===== config.mk =====
export PLATFORM = asap7
export DESIGN_NAME = dds_key_ctrl
export DESIGN_NICKNAME = d
export VERILOG_FILES = /design/src/rtl/dds_key_ctrl.sv
export SDC_FILE = /design/constraint.sdc
export NUM_CORES = 1
export LEC_CHECK = 0
export BUFFER_PORTS_ARGS = -buffer_cell BUFx2_ASAP7_75t_R
export CAP_MARGIN = 20
export CORE_ASPECT_RATIO = 0.75
export CORE_MARGIN = 1
export CORE_UTILIZATION = 64
export CORNER = WC
export CTS_BUF_LIST = BUFx8_ASAP7_75t_R
export DETAILED_ROUTE_END_ITERATION = 7
export PLACE_DENSITY = 0.92
export SYNTH_ARGS = -nofsm -noshare
export SYNTH_HDL_FRONTEND = slang
export SYNTH_SLANG_ARGS = --single-unit

===== constraint.sdc =====
# times in ps, capacitances in fF
create_clock -name clk -period 1210 [get_ports clk]
set_input_delay 242 -clock clk [delete_from_list [all_inputs] [get_ports clk]]
set_output_delay 242 -clock clk [all_outputs]
set_load 5 [all_outputs]

===== src/rtl/dds_key_ctrl.sv =====
// dds_key_ctrl: frequency-control-word sequencer for a DDS phase accumulator.
// Two active-low keys step through a 4-entry K table; sweep_en selects an
// automatic linear sweep from K0 up to the K3 ceiling, wrapping back to K0.
module dds_key_ctrl #(
  parameter int unsigned DB_CYCLES  = 1000000,
  parameter int unsigned SWEEP_DIV  = 50000,
  parameter logic [31:0] SWEEP_STEP = 32'd85899,
  parameter logic [31:0] K0         = 32'd85899,
  parameter logic [31:0] K1         = 32'd858993,
  parameter logic [31:0] K2         = 32'd8589935,
  parameter logic [31:0] K3         = 32'd85899346
) (
  input  logic        clk,
  input  logic        rst,
  input  logic        key_up_n,
  input  logic        key_dn_n,
  input  logic        sweep_en,
  output logic [31:0] k_out,
  output logic [1:0]  sel_idx,
  output logic        k_valid,
  output logic        sweeping
);

  localparam int unsigned DBW = (DB_CYCLES > 1) ? $clog2(DB_CYCLES) : 1;
  localparam int unsigned DVW = (SWEEP_DIV > 1) ? $clog2(SWEEP_DIV) : 1;
  localparam logic [DBW-1:0] DB_LAST  = DBW'(DB_CYCLES - 1);
  localparam logic [DVW-1:0] DIV_LAST = DVW'(SWEEP_DIV - 1);

  typedef enum logic {
    ST_MANUAL,
    ST_SWEEP
  } state_e;

  // Bit 0 = up key, bit 1 = down key throughout the conditioning logic.
  logic [1:0]          keys_n;
  logic [1:0]          sync1_q, sync2_q;
  logic [1:0]          stable_q, stable_d;
  logic [1:0]          press_q, press_d;
  logic [1:0][DBW-1:0] db_cnt_q, db_cnt_d;

  state_e          state_q, state_d;
  logic [31:0]     k_q, k_d;
  logic [1:0]      sel_q, sel_d;
  logic            valid_q, valid_d;
  logic [DVW-1:0]  div_q, div_d;
  logic [32:0]     sum;

  assign keys_n = {key_dn_n, key_up_n};

  function automatic logic [31:0] ktab(input logic [1:0] idx);
    case (idx)
      2'd0:    ktab = K0;
      2'd1:    ktab = K1;
      2'd2:    ktab = K2;
      default: ktab = K3;
    endcase
  endfunction

  // Two-flop synchronizers for the asynchronous raw keys (idle level is 1).
  always_ff @(posedge clk or posedge rst) begin
    if (rst) begin
      sync1_q <= '1;
      sync2_q <= '1;
    end else begin
      sync1_q <= keys_n;
      sync2_q <= sync1_q;
    end
  end

  // Debounce: a new level must persist DB_CYCLES samples before it is accepted;
  // only the accepted 1->0 transition produces a press pulse.
  always_comb begin
    stable_d = stable_q;
    press_d  = '0;
    db_cnt_d = '0;
    for (int unsigned i = 0; i < 2; i++) begin
      if (sync2_q[i] != stable_q[i]) begin
        if (db_cnt_q[i] == DB_LAST) begin
          stable_d[i] = sync2_q[i];
          press_d[i]  = ~sync2_q[i];
        end else begin
          db_cnt_d[i] = db_cnt_q[i] + 1'b1;
        end
      end
    end
  end

  // Debounce state and registered press pulses.
  always_ff @(posedge clk or posedge rst) begin
    if (rst) begin
      stable_q <= '1;
      press_q  <= '0;
      db_cnt_q <= '0;
    end else begin
      stable_q <= stable_d;
      press_q  <= press_d;
      db_cnt_q <= db_cnt_d;
    end
  end

  // Next-state logic: manual stepping, sweep entry/exit and sweep increments.
  always_comb begin
    state_d = state_q;
    k_d     = k_q;
    sel_d   = sel_q;
    div_d   = div_q;
    sum     = {1'b0, k_q} + {1'b0, SWEEP_STEP};
    case (state_q)
      ST_MANUAL: begin
        if (sweep_en) begin
          state_d = ST_SWEEP;
          k_d     = K0;
          div_d   = '0;
        end else if (press_q[0] && !press_q[1]) begin
          if (sel_q != 2'd3) begin
            sel_d = sel_q + 2'd1;
            k_d   = ktab(sel_q + 2'd1);
          end
        end else if (press_q[1] && !press_q[0]) begin
          if (sel_q != 2'd0) begin
            sel_d = sel_q - 2'd1;
            k_d   = ktab(sel_q - 2'd1);
          end
        end
      end
      ST_SWEEP: begin
        if (!sweep_en) begin
          state_d = ST_MANUAL;
          k_d     = ktab(sel_q);
          div_d   = '0;
        end else if (div_q == DIV_LAST) begin
          div_d = '0;
          k_d   = (sum > {1'b0, K3}) ? K0 : sum[31:0];
        end else begin
          div_d = div_q + 1'b1;
        end
      end
      default: state_d = ST_MANUAL;
    endcase
    // Every sweep step changes K, so "changed" covers all k_valid cases.
    valid_d = (k_d != k_q);
  end

  // Control state and fully registered outputs.
  always_ff @(posedge clk or posedge rst) begin
    if (rst) begin
      state_q <= ST_MANUAL;
      k_q     <= K0;
      sel_q   <= '0;
      valid_q <= 1'b0;
      div_q   <= '0;
    end else begin
      state_q <= state_d;
      k_q     <= k_d;
      sel_q   <= sel_d;
      valid_q <= valid_d;
      div_q   <= div_d;
    end
  end

  assign k_out    = k_q;
  assign sel_idx  = sel_q;
  assign k_valid  = valid_q;
  assign sweeping = (state_q == ST_SWEEP);

endmodule


After elaboration in Yosys (flattened, before gate mapping)
Cells that the tools add are included.
{"block": "word_totals", "ff_bits": 100, "input_bits": 5, "out_inout_bits": 36, "word_cells": 80}
{"block": "classes", "addsub": 6, "n_lt_le_gt_ge": 1, "n_eq_ne": 15, "n_mux": 29, "n_bitwise": 4, "n_reduce_logical": 13}
{"op": "two-way mux 32 bit", "n": 8}
{"op": "case mux 27 bit (3 select lines)", "n": 3}
{"op": "two-way mux 20 bit", "n": 4}
{"op": "case mux 32 bit (2 select lines)", "n": 1}
{"op": "two-way mux 16 bit", "n": 3}
{"op": "adder 20 x 1 -> 20 bit (second input constant)", "n": 2}
{"op": "equality test 20 bit (second input constant)", "n": 2}
{"op": "adder 32 x 17 -> 33 bit (second input constant)", "n": 1}
{"op": "> comparator 33 x 27 -> 1 bit (second input constant)", "n": 1}
{"op": "inequality test 32 bit", "n": 1}
{"op": "case mux 16 bit (2 select lines)", "n": 1}
{"op": "adder 16 x 1 -> 16 bit (second input constant)", "n": 1}
{"op": "equality test 16 bit (second input constant)", "n": 1}
{"op": "two-way mux 2 bit", "n": 4}
{"op": "equality test 2 x 1 -> 1 bit (second input constant)", "n": 3}
{"op": "equality test 2 bit (second input constant)", "n": 3}
{"op": "zero test 2 bit", "n": 3}
{"op": "nonzero test 2 bit", "n": 3}
{"op": "two-way mux 1 bit", "n": 5}
{"op": "AND reduction 5 bit", "n": 1}
{"op": "inequality test 2 bit (second input constant)", "n": 2}
{"op": "NOT 1 bit", "n": 4}
{"op": "AND reduction 2 bit", "n": 2}
{"op": "adder 2 x 1 -> 2 bit (second input constant)", "n": 1}
{"op": "other kinds (5)", "n": 8}

Depth between registers and ports, before layout
Gate-level depths: netlist (run 1).
{"block": "depth", "ltp_word": 9, "depth_mapped": 19, "ltp_nobuf": 13}

Least setup slack after synthesis (run 1)
No wires, ideal clock.
{"block": "synth_path", "path_type": "flip-flop to flip-flop", "start": "register k_q[0], in the netlist k_out[0]", "end": "register valid_q, in the netlist k_valid", "setup_ps": 13.8, "t_arrival_ps": 930.5, "t_required_ps": 1196.2, "slack_ps": 265.7, "path_stages_with_launch": 18, "path_buffers": 4, "synth_period_minus_slack_ps": 944.3, "path_cell_list": "DFFASRHQNx1 BUFx4f AO21x1 BUFx3 AO21x1 BUFx4f AOI21x1 OA21x2 BUFx3 XNOR2x2 OR4x1 OR5x1 AND2x4 OA21x2 OR5x1 OR5x1 OR5x1 OR4x1"}
{"block": "synth_between", "elab_chain_cells": 7, "word_cells_on_any_way": 12, "classes_between": "add/sub: 1; order compare: 1; eq/ne: 1; mux: 9"}
{"item": "from (decl)", "line": "42", "text": "logic [31:0] k_q, k_d;"}
{"item": "from (signal assigned)", "line": "154", "text": "k_q <= k_d;"}
{"item": "adder 32 x 17 -> 33 bit", "line": "107", "text": "sum = {1'b0, k_q} + {1'b0, SWEEP_STEP};"}
{"item": "> comparator 33 x 27 -> 1 bit", "line": "133", "text": "k_d = (sum > {1'b0, K3}) ? K0 : sum[31:0];"}
{"item": "two-way mux 32 bit", "line": "133"}
{"item": "two-way mux 32 bit", "line": "131", "text": "end else if (div_q == DIV_LAST) begin"}
{"item": "two-way mux 32 bit", "line": "127", "text": "if (!sweep_en) begin"}
{"item": "case mux 32 bit (2 select lines)", "line": "108", "text": "case (state_q)"}
{"item": "inequality test 32 bit *", "line": "141", "text": "valid_d = (k_d != k_q);"}
{"item": "net valid_d", "line": "44", "text": "logic valid_q, valid_d;"}
{"item": "to (signal assigned)", "line": "156", "text": "valid_q <= valid_d;"}
{"item": "to (decl)", "line": "44"}
Mark *: on every way through the listed nets, which the timed path passes. The rest lies on a longest branch.
A chain may end at the register's enable or synchronous reset.

Worst setup path in the final report (run 1)
Same ends and word-level chain as after synthesis.

==> results.py, run 1 <==
metrics = {
    "run_status": {
        "outcome": "finished clean",
    },
    "routing": {
        "drtAntennaViolNets": 0,
        "post_drt_via_cell_ratio": 8.68,
        "drt-total-wl_um": 2710,
        "dr_wl_m3_um": 1270,
        "drc": 0,
        "m2_length_um": 869,
        "dr_wl_m4_um": 516,
        "firstDrtPassIters": 4,
        "routedWlPerCell_um": 2.47,
        "dr.first_iter.drc_count": 328,
        "routed-via-count": 9509,
    },
    "clocking": {
        "cts.path.max_buffers": 2,
        "cts_tree": "built",
        "numCtsBuffers": 9,
        "cts_hold_buf": 0,
        "clock-sinks": 100,
        "clk_pin_slew_worst_paths_ps": 32,
        "cts_setup_buffers": 0,
        "clkLatencyLatePin_ps": 85,
        "cts_resized": 0,
        "cts_max_level": 3,
        "cts_root_buf": "BUFx8",
    },
    "hold_path": {
        "hold_class": "flip-flop to flip-flop",
    },
    "power": {
        "clockPowerShare_pct": 36.8,
        "p_per_area_nw_per_um2": 1200,
        "power.net_switching_uw": 58.0,
        "max-vdd-ir-drop_v": 0.000867,
        "power_leakage_nw": 1330,
        "totalPowerFinal_uw": 149,
        "seq_power_share_pct": 37.1,
        "swShare_pct": 38.9,
        "intPower_uw": 89.8,
        "power_frac_comb_pct": 26.1,
    },
    "yosys": {
        "netlist_area_um2": 116,
        "synth_seq_cells": 100,
        "async_flop_share_pct": 100,
        "yosysUniqueCellTypes": 42,
        "avgSynthCellArea_um2": 0.128,
        "yosysWarnings": 1,
        "synth_flop_cell": "DFFASRHQNx1",
        "yosysSeqAreaShare_pct": 32.8,
        "netlist_instances": 906,
    },
    "timing": {
        "rsz0062_at_grt": "false",
        "slew_violations": 0,
        "slew-limit-headroom_pct": 20.9,
        "fin_crit_ps": 1097,
        "post-route-period-util_pct": 90.7,
        "worstMarginPinSlew_ps": 253,
        "setup-violations-final": 0,
        "fin_skew_ps": 8.48,
        "fin_ws_ps": 113,
        "fmax_ghz": 0.912,
        "fin_setup_tns_ps": 0,
        "hold_viol": 0,
    },
    "placement": {
        "io_buffers": 40,
        "hpwl_um": 2010,
        "gp_congestion": 0.674,
        "dp_slack_ps": 139,
    },
    "floorplan": {
        "die-height_um": 13.6,
        "start_util_pct": 66.0,
        "die_area_um2": 239,
        "die_x_um": 17.5,
        "core_area_um2": 175,
        "io_pins": 41,
        "placementRows": 42,
    },
    "critical_path": {
        "cp-end-kind": "flip-flop",
        "cp.arrival_ps": 1172,
        "endpoint": "k_valid",
        "rrSetupSlack_ps": 113,
        "reg2reg_from": "k_out[0]",
        "crit_start": "k_out[0]",
        "crit_path_start_kind": "flip-flop",
        "required_ps": 1285,
        "cp_max_fo": 14,
        "crit_type": "flip-flop to flip-flop",
        "reg2reg_to": "k_valid",
        "reg2reg_depth": 13,
    },
    "grt": {
        "grt_pass1_wl_um": 4170,
        "overflow": 0,
        "grt_pass1_vias": 7925,
        "grt_usage_pct": 13.7,
        "grt_max_degree": 68,
    },
    "final_layout": {
        "final_nets": 1012,
        "syn_to_final_growth_pct": 7.71,
        "final_cell_mix": "DFFASRHQNx1 (100), TIEHIx1 (100), AO21x1 (84)",
        "fill_cells": 870,
        "drive_above_1_share_pct": 27.1,
        "n_antenna_cell": 0,
    },
    "run": {
        "drv_cap": 0,
    },
}
==> worst max-delay path: stages (launching register included) <==
cell	delay (ps)
DFFASRHQNx1	136
AO21x1	84
AO21x1	107
AOI21x1	49
AO221x1	78
OR5x1	83
OR5x1	80
OAI21x1	51
NAND2x1	97
OA21x2	62
OR4x1	55
OR5x1	72
OR5x1	73
OR4x1	56
==> cells in the mapped netlist, types with 2 or more instances <==
| library cell | instances | area [µm²] |
|---|---|---|
| INVx1 | 74 | 3.24 |
| AO211x2 | 3 | 0.700 |
| OAI22x1 | 8 | 1.17 |
| OR3x1 | 55 | 4.81 |
| NAND3x1 | 5 | 0.802 |
| NAND2x1 | 66 | 5.77 |
| BUFx4f | 4 | 0.467 |
| OAI21x1 | 31 | 3.62 |
| XNOR2x2 | 16 | 2.57 |
| BUFx3 | 5 | 0.437 |
| AND2x2 | 39 | 3.41 |
| OR5x1 | 15 | 1.75 |
| AND5x1 | 6 | 0.700 |
| AO33x2 | 2 | 0.292 |
| OA21x2 | 63 | 6.43 |
| OA22x2 | 2 | 0.292 |
| AO222x2 | 3 | 0.525 |
| AO32x1 | 6 | 0.700 |
| AO221x1 | 5 | 0.729 |
| OA211x2 | 22 | 2.57 |
| OA31x2 | 2 | 0.437 |
| AO22x1 | 8 | 1.05 |
| DFFASRHQNx1 | 100 | 37.9 |
| NOR3x1 | 7 | 1.12 |
| BUFx2 | 54 | 3.94 |
| AOI211x1 | 5 | 0.875 |
| AOI21x1 | 19 | 2.22 |
| AO31x2 | 4 | 0.933 |
| XOR2x2 | 7 | 1.12 |
| AOI22x1 | 6 | 0.875 |
| AO21x1 | 84 | 7.35 |
| AND3x1 | 73 | 6.39 |
| NOR2x1 | 26 | 2.27 |
| OR4x1 | 18 | 1.84 |
| AND4x1 | 20 | 2.04 |
| OR2x2 | 37 | 3.24 |
==> power by group through the flow <==
stage	registers (mW)	logic, mW	clock network (mW)
2_1_floorplan	0.0541	0.0357	0
6_report	0.0553	0.0390	0.0548
5_1_grt	0.0555	0.0403	0.0574
4_1_cts	0.0552	0.0383	0.0552
3_3_place_gp	0.0564	0.0378	0
3_5_place_dp	0.0565	0.0381	0
==> final cells by class <==
| cell class | count | area [µm²] | area share [%] |
|---|---|---|---|
| Inverter | 74 | 3.28 | 2.64 |
| Clock inverter | 7 | 1.41 | 1.14 |
| Tap cell | 84 | 2.45 | 1.97 |
| Tie cell | 100 | 4.37 | 3.51 |
| Multi-Input combinational cell | 668 | 69.5 | 55.9 |
| Timing Repair Buffer | 54 | 3.94 | 3.16 |
| Clock buffer | 9 | 1.57 | 1.26 |
| Sequential cell | 100 | 37.9 | 30.5 |
==> through the flow <==
stage	utilization [%]	hold WS (ps)	std cells	area, µm²
global route	71.1	72.2	1096	124
finish	71.1	69.2	1096	124
detailed placement	69.4	69.7	1080	121
floorplan	-	67.2	1005	120
CTS	71.1	69.3	1096	124
global placement	69.4	68.3	1080	121
==> registers in the layout, indices dropped and copies added (netlist names) <==
register,cells
stable_q,2
div_q,16
db_cnt_q,40
sel_idx,2
k_valid,1
sync1_q,2
k_out,32
press_q,2
sweeping,1
sync2_q,2
==> how the worst min path moves through the flow <==
stage / startpoint / cells past startpoint / end
global placement: sync1_q[1] / 1 / sync2_q[1]
CTS: sync1_q[1] / 1 / sync2_q[1]
global route: sync1_q[1] / 1 / sync2_q[1]
finish: sync1_q[0] / 1 / sync2_q[0]
detailed placement: sync1_q[1] / 1 / sync2_q[1]
floorplan: sync1_q[0] / 1 / sync2_q[0]
==> kinds of logic (layout without fill, tap and decap cells) <==
logic type      Yosys count  in the layout  share of synthesized area [%]
compound gates          275            275                           26.9
xor+xnor                 24             24                           3.34
other cells               1            100                         0.0378
buf+inv                 137            144                           6.99
simple gates            369            369                           29.9
flops                   100            100                           32.8
==> per-layer routing <==
metal  share of wire (%)  up-vias  global-route usage (%)
M1                     -     3343                       -
M3                    47     1037                    26.1
M7                     0        -                       0
M4                    19       90                    5.32
M6                  0.11        2                       0
M2                    32     5029                    33.7
M5                   1.8        8                    2.08
(Power assumes the default switching activity.)
==> run 2: changes to the inputs <==
CORE_UTILIZATION = 63   (was 64)
CTS_BUF_LIST = not set   (was BUFx8_ASAP7_75t_R)
PLACE_DENSITY = 0.9   (was 0.92)
SLEW_MARGIN = 20   (was not set)
==> results.py, run 2 (synthesis results as in run 1) <==
metrics = {
    "run_status": {
        "outcome": "finished clean",
    },
    "critical_path": {
        "reg2reg_depth": 13,
        "crit_type": "flip-flop to flip-flop",
        "cp.arrival_ps": 1200,
        "rrSetupSlack_ps": 112,
        "endpoint": "k_valid",
        "crit_path_start_kind": "flip-flop",
        "cp-end-kind": "flip-flop",
        "required_ps": 1311,
        "crit_start": "k_out[0]",
        "reg2reg_from": "k_out[0]",
        "reg2reg_to": "k_valid",
        "cp_max_fo": 14,
    },
    "timing": {
        "rsz0062_at_grt": "false",
        "setup-violations-final": 0,
        "worstMarginPinSlew_ps": 242,
        "fin_crit_ps": 1098,
        "slew_violations": 0,
        "fin_skew_ps": 9.98,
        "slew-limit-headroom_pct": 24.4,
        "post-route-period-util_pct": 90.8,
        "fin_setup_tns_ps": 0,
        "hold_viol": 0,
        "fin_ws_ps": 112,
        "fmax_ghz": 0.910,
    },
    "final_layout": {
        "top_register": "db_cnt_q",
        "drive_above_1_share_pct": 27.0,
        "final_nets": 1011,
        "largest_reg_flops": 40,
        "regArea_um2": 37.9,
        "syn_to_final_growth_pct": 7.34,
        "fill_cells": 919,
        "multi_input_area_um2": 69.5,
        "n_antenna_cell": 0,
        "final_cell_mix": "DFFASRHQNx1 (100), TIEHIx1 (100), AO21x1 (84)",
    },
    "routing": {
        "firstDrtPassIters": 4,
        "drc": 0,
        "post_drt_via_cell_ratio": 8.64,
        "routedWlPerCell_um": 2.44,
        "dr.first_iter.drc_count": 424,
        "routed-via-count": 9479,
        "drt-total-wl_um": 2680,
        "drtAntennaViolNets": 0,
    },
    "run": {
        "drv_cap": 0,
    },
    "placement": {
        "io_buffers": 40,
        "gp_congestion": 0.661,
        "hpwl_um": 2020,
        "dp_slack_ps": 135,
    },
    "clocking": {
        "cts_resized": 0,
        "numCtsBuffers": 9,
        "clkLatencyLatePin_ps": 104,
        "clock-sinks": 100,
        "cts_root_buf": "BUFx4",
        "cts_tree": "built",
        "clk_pin_slew_worst_paths_ps": 51,
        "cts_hold_buf": 0,
        "cts_setup_buffers": 0,
        "cts_max_level": 3,
        "cts.path.max_buffers": 2,
    },
    "grt": {
        "grt_pass1_wl_um": 4160,
        "grt_usage_pct": 13.3,
        "grt_max_degree": 56,
        "overflow": 0,
        "grt_pass1_vias": 8102,
    },
    "power": {
        "max-vdd-ir-drop_v": 0.000695,
        "p_per_area_nw_per_um2": 1120,
        "totalPowerFinal_uw": 139,
        "power_leakage_nw": 1320,
    },
    "floorplan": {
        "die_x_um": 17.6,
        "die_area_um2": 242,
        "core_area_um2": 181,
        "placementRows": 43,
        "start_util_pct": 63.8,
        "io_pins": 41,
        "die-height_um": 13.7,
    },
    "hold_path": {
        "worstHoldStart": "sync1_q[0]",
        "hold_class": "flip-flop to flip-flop",
    },
}
run 2: cell types whose count changed in the layout (fill, tap and decap cells not counted):
| cell | delta |
|---|---|
| BUFx2 | -1 |
| BUFx4 | +9 |
| INVx2 | -1 |
| BUFx8 | -9 |
| BUFx3 | +1 |
| CKINVDCx5p33 | +1 |
| INVx5 | -1 |
run 2: how the worst min path moves through the flow:
stage / slack (ps) / endpoint / cells past startpoint
floorplan: 67 / sync2_q[0] / 1
CTS: 67 / sync2_q[0] / 1
global route: 68 / sync2_q[0] / 1
global placement: 68 / sync2_q[1] / 1
finish: 66 / sync2_q[0] / 1
detailed placement: 68 / sync2_q[1] / 1
run 2: where the power goes:
group          internal, mW  switching (mW)
clock network        0.0148          0.0304
logic                0.0158          0.0220
registers            0.0502         0.00461
run 2: through the flow:
step | hold WS [ps] | utilization [%] | instance area [µm²] | std cells
final | 65.8 | 68.5 | 124 | 1097
after global routing | 67.6 | 68.5 | 124 | 1097
after CTS | 66.8 | 68.5 | 124 | 1097
after detailed placement | 67.7 | 67.1 | 121 | 1081
after global placement | 67.6 | 67.1 | 121 | 1081
after floorplan | 67.2 | - | 120 | 1005
run 2: critical path, stage by stage (launching register included):
cell	delay [ps]
DFFASRHQNx1	144
AO21x1	85
AO21x1	96
AO21x1	62
AO221x1	74
OR5x1	84
OR5x1	81
OAI21x1	51
NAND2x1	95
OA21x2	61
OR4x1	55
OR5x1	73
OR5x1	75
OR4x1	57
run 2: final cells by class:
cell class / instances / share of cell area, %
multi-input cells: 668 / 56.1
flip-flops and latches: 100 / 30.6
tie cells: 100 / 3.53
repair buffers: 53 / 3.13
inverters: 74 / 2.64
well taps: 86 / 2.02
clock inverters: 6 / 1.27
clock buffers: 10 / 0.799
run 2: metal layers:
| metal | track usage [%] | up-vias | wire (µm) |
|---|---|---|---|
| M1 | - | 3341 | - |
| M2 | 33.3 | 4985 | 856 |
| M3 | 24.2 | 1024 | 1240 |
| M4 | 5.82 | 118 | 513 |
| M5 | 2.55 | 11 | 64 |
| M6 | 0 | 0 | 6 |
| M7 | 0 | - | 0 |
==> run 3: changes to the inputs <==
PLACE_DENSITY = not set   (was 0.9)
PLACE_DENSITY_LB_ADDON = 0.12   (was not set)
==> results.py, run 3 (synthesis results as in run 1) <==
metrics = {
    "clocking": {
        "clk_pin_slew_worst_paths_ps": 44,
        "cts.path.max_buffers": 2,
        "cts_root_buf": "BUFx4",
        "cts_resized": 0,
        "clock-sinks": 100,
        "cts_hold_buf": 0,
        "cts_tree": "built",
        "numCtsBuffers": 9,
        "clkLatencyLatePin_ps": 101,
        "cts_setup_buffers": 0,
        "cts_max_level": 3,
    },
    "timing": {
        "slew_violations": 0,
        "rsz0062_at_grt": "false",
        "post-route-period-util_pct": 89.9,
        "worstMarginPinSlew_ps": 221,
        "fmax_ghz": 0.919,
        "fin_setup_tns_ps": 0,
        "fin_skew_ps": 9.57,
        "setup-violations-final": 0,
        "slew-limit-headroom_pct": 30.9,
        "fin_crit_ps": 1088,
        "hold_viol": 0,
    },
    "critical_path": {
        "cp-end-kind": "flip-flop",
        "cp_cell_sequence": "AO21x1 -> AO21x1 -> AO21x1 -> AO221x1 -> OR5x1 -> OR5x1 -> OAI21x1 -> NAND2x1 -> OA21x2 -> OR4x1 -> OR5x1 -> OR5x1 -> OR4x1",
        "required_ps": 1309,
        "cp_max_fo": 14,
        "crit_slowest_cell": "DFFASRHQNx1",
        "crit_path_start_kind": "flip-flop",
        "reg2reg_depth": 13,
        "cp_common_cell": "OR5x1",
        "crit_type": "flip-flop to flip-flop",
        "cp.arrival_ps": 1187,
        "cp_slowest_stage_delay_ps": 143,
    },
    "power": {
        "p_per_area_nw_per_um2": 1080,
        "power_leakage_nw": 1310,
        "totalPowerFinal_uw": 134,
        "clockPowerShare_pct": 29.6,
        "max-vdd-ir-drop_v": 0.000621,
        "power_frac_comb_pct": 29.2,
        "intPower_uw": 78.7,
        "power.net_switching_uw": 53.5,
        "seq_power_share_pct": 41.2,
        "swShare_pct": 40.1,
    },
    "floorplan": {
        "start_util_pct": 63.8,
        "die_x_um": 17.6,
        "core_area_um2": 181,
        "io_pins": 41,
        "die_area_um2": 242,
        "die-height_um": 13.7,
        "placementRows": 43,
    },
    "routing": {
        "drtAntennaViolNets": 0,
        "routed-via-count": 9285,
        "drt-total-wl_um": 2710,
        "m2_length_um": 942,
        "dr_wl_m3_um": 1250,
        "routedWlPerCell_um": 2.47,
        "dr_wl_m4_um": 460,
        "post_drt_via_cell_ratio": 8.46,
        "drc": 0,
        "firstDrtPassIters": 6,
        "dr.first_iter.drc_count": 256,
    },
    "hold_path": {
        "whs_path_depth": 1,
        "hold_class": "flip-flop to flip-flop",
    },
    "final_layout": {
        "final_nets": 1013,
        "largest_reg_flops": 40,
        "n_antenna_cell": 0,
        "drive_above_1_share_pct": 27.0,
        "final_cell_mix": "DFFASRHQNx1 (100), TIEHIx1 (100), AO21x1 (84)",
        "final_area_um2": 123,
        "syn_to_final_growth_pct": 6.66,
        "top_register": "db_cnt_q",
    },
    "grt": {
        "grt_pass1_vias": 7753,
        "overflow": 0,
        "grt_pass1_wl_um": 4120,
        "grt_max_degree": 56,
        "grt_usage_pct": 13.3,
    },
    "placement": {
        "dpl-instance-area_um2": 122,
        "hpwl_um": 2040,
        "gp_congestion": 0.665,
        "io_buffers": 40,
    },
    "run": {
        "drv_cap": 0,
    },
    "run_status": {
        "outcome": "finished clean",
    },
}
-- run 3: power by group through the flow --
stage                     Combinational, mW  Sequential [mW]  Clock (mW)
after global routing                 0.0405           0.0552      0.0422
after floorplan                      0.0357           0.0541           0
after CTS                            0.0385           0.0548      0.0401
after detailed placement             0.0384           0.0564           0
after global placement               0.0383           0.0563           0
final                                0.0390           0.0549      0.0395
-- run 3: final timing paths --
| check | from | endpoint | slack, ps |
|---|---|---|---|
| min in group asynchronous | rst | db_cnt_q[1] | 175 |
| setup reg to reg | k_out[0] | k_valid | 122 |
| max in group asynchronous | rst | k_out[3] | 794 |
| hold / removal | sync1_q[1] | sync2_q[1] | 62 |
| setup / recovery | k_out[0] | k_valid | 122 |
| hold reg to reg | sync1_q[1] | sync2_q[1] | 62 |
-- run 3: area by class of cell --
class	count	area, µm²
repair buffers	55	4.05
clock inverters	5	0.685
inverters	74	3.28
clock buffers	9	0.919
well taps	86	2.51
multi-input cells	668	69.5
fillers	1001	57.9
tie cells	100	4.37
flip-flops and latches	100	37.9
-- run 3: worst max-delay path, delay by kind of cell (launching register included) --
kind	cells	cell delay, ps
AND/OR/NAND/NOR	7	515
AO/OA/AOI/OAI	6	424
flip-flops	1	143
-- run 3: per-layer routing --
metal  global-route usage (%)  up-vias  part of all wire (%)
M4                       5.31       72                    17
M1                          -     3342                     -
M3                       24.3      888                    46
M5                       2.21        4                   1.9
M2                       34.3     4979                    35
M7                          0        -                     0
M6                          0        0                  0.15
-- run 3: metrics by stage --
stage,hold WS [ps],util (%),setup WS (ps),instances
floorplan,67.2,-,266,1005
global placement,68.1,67.2,152,1083
detailed placement,67.7,67.2,140,1083
CTS,63.3,68.0,137,1097
global route,67.9,68.0,98.0,1097
finish,62.5,68.0,122,1097
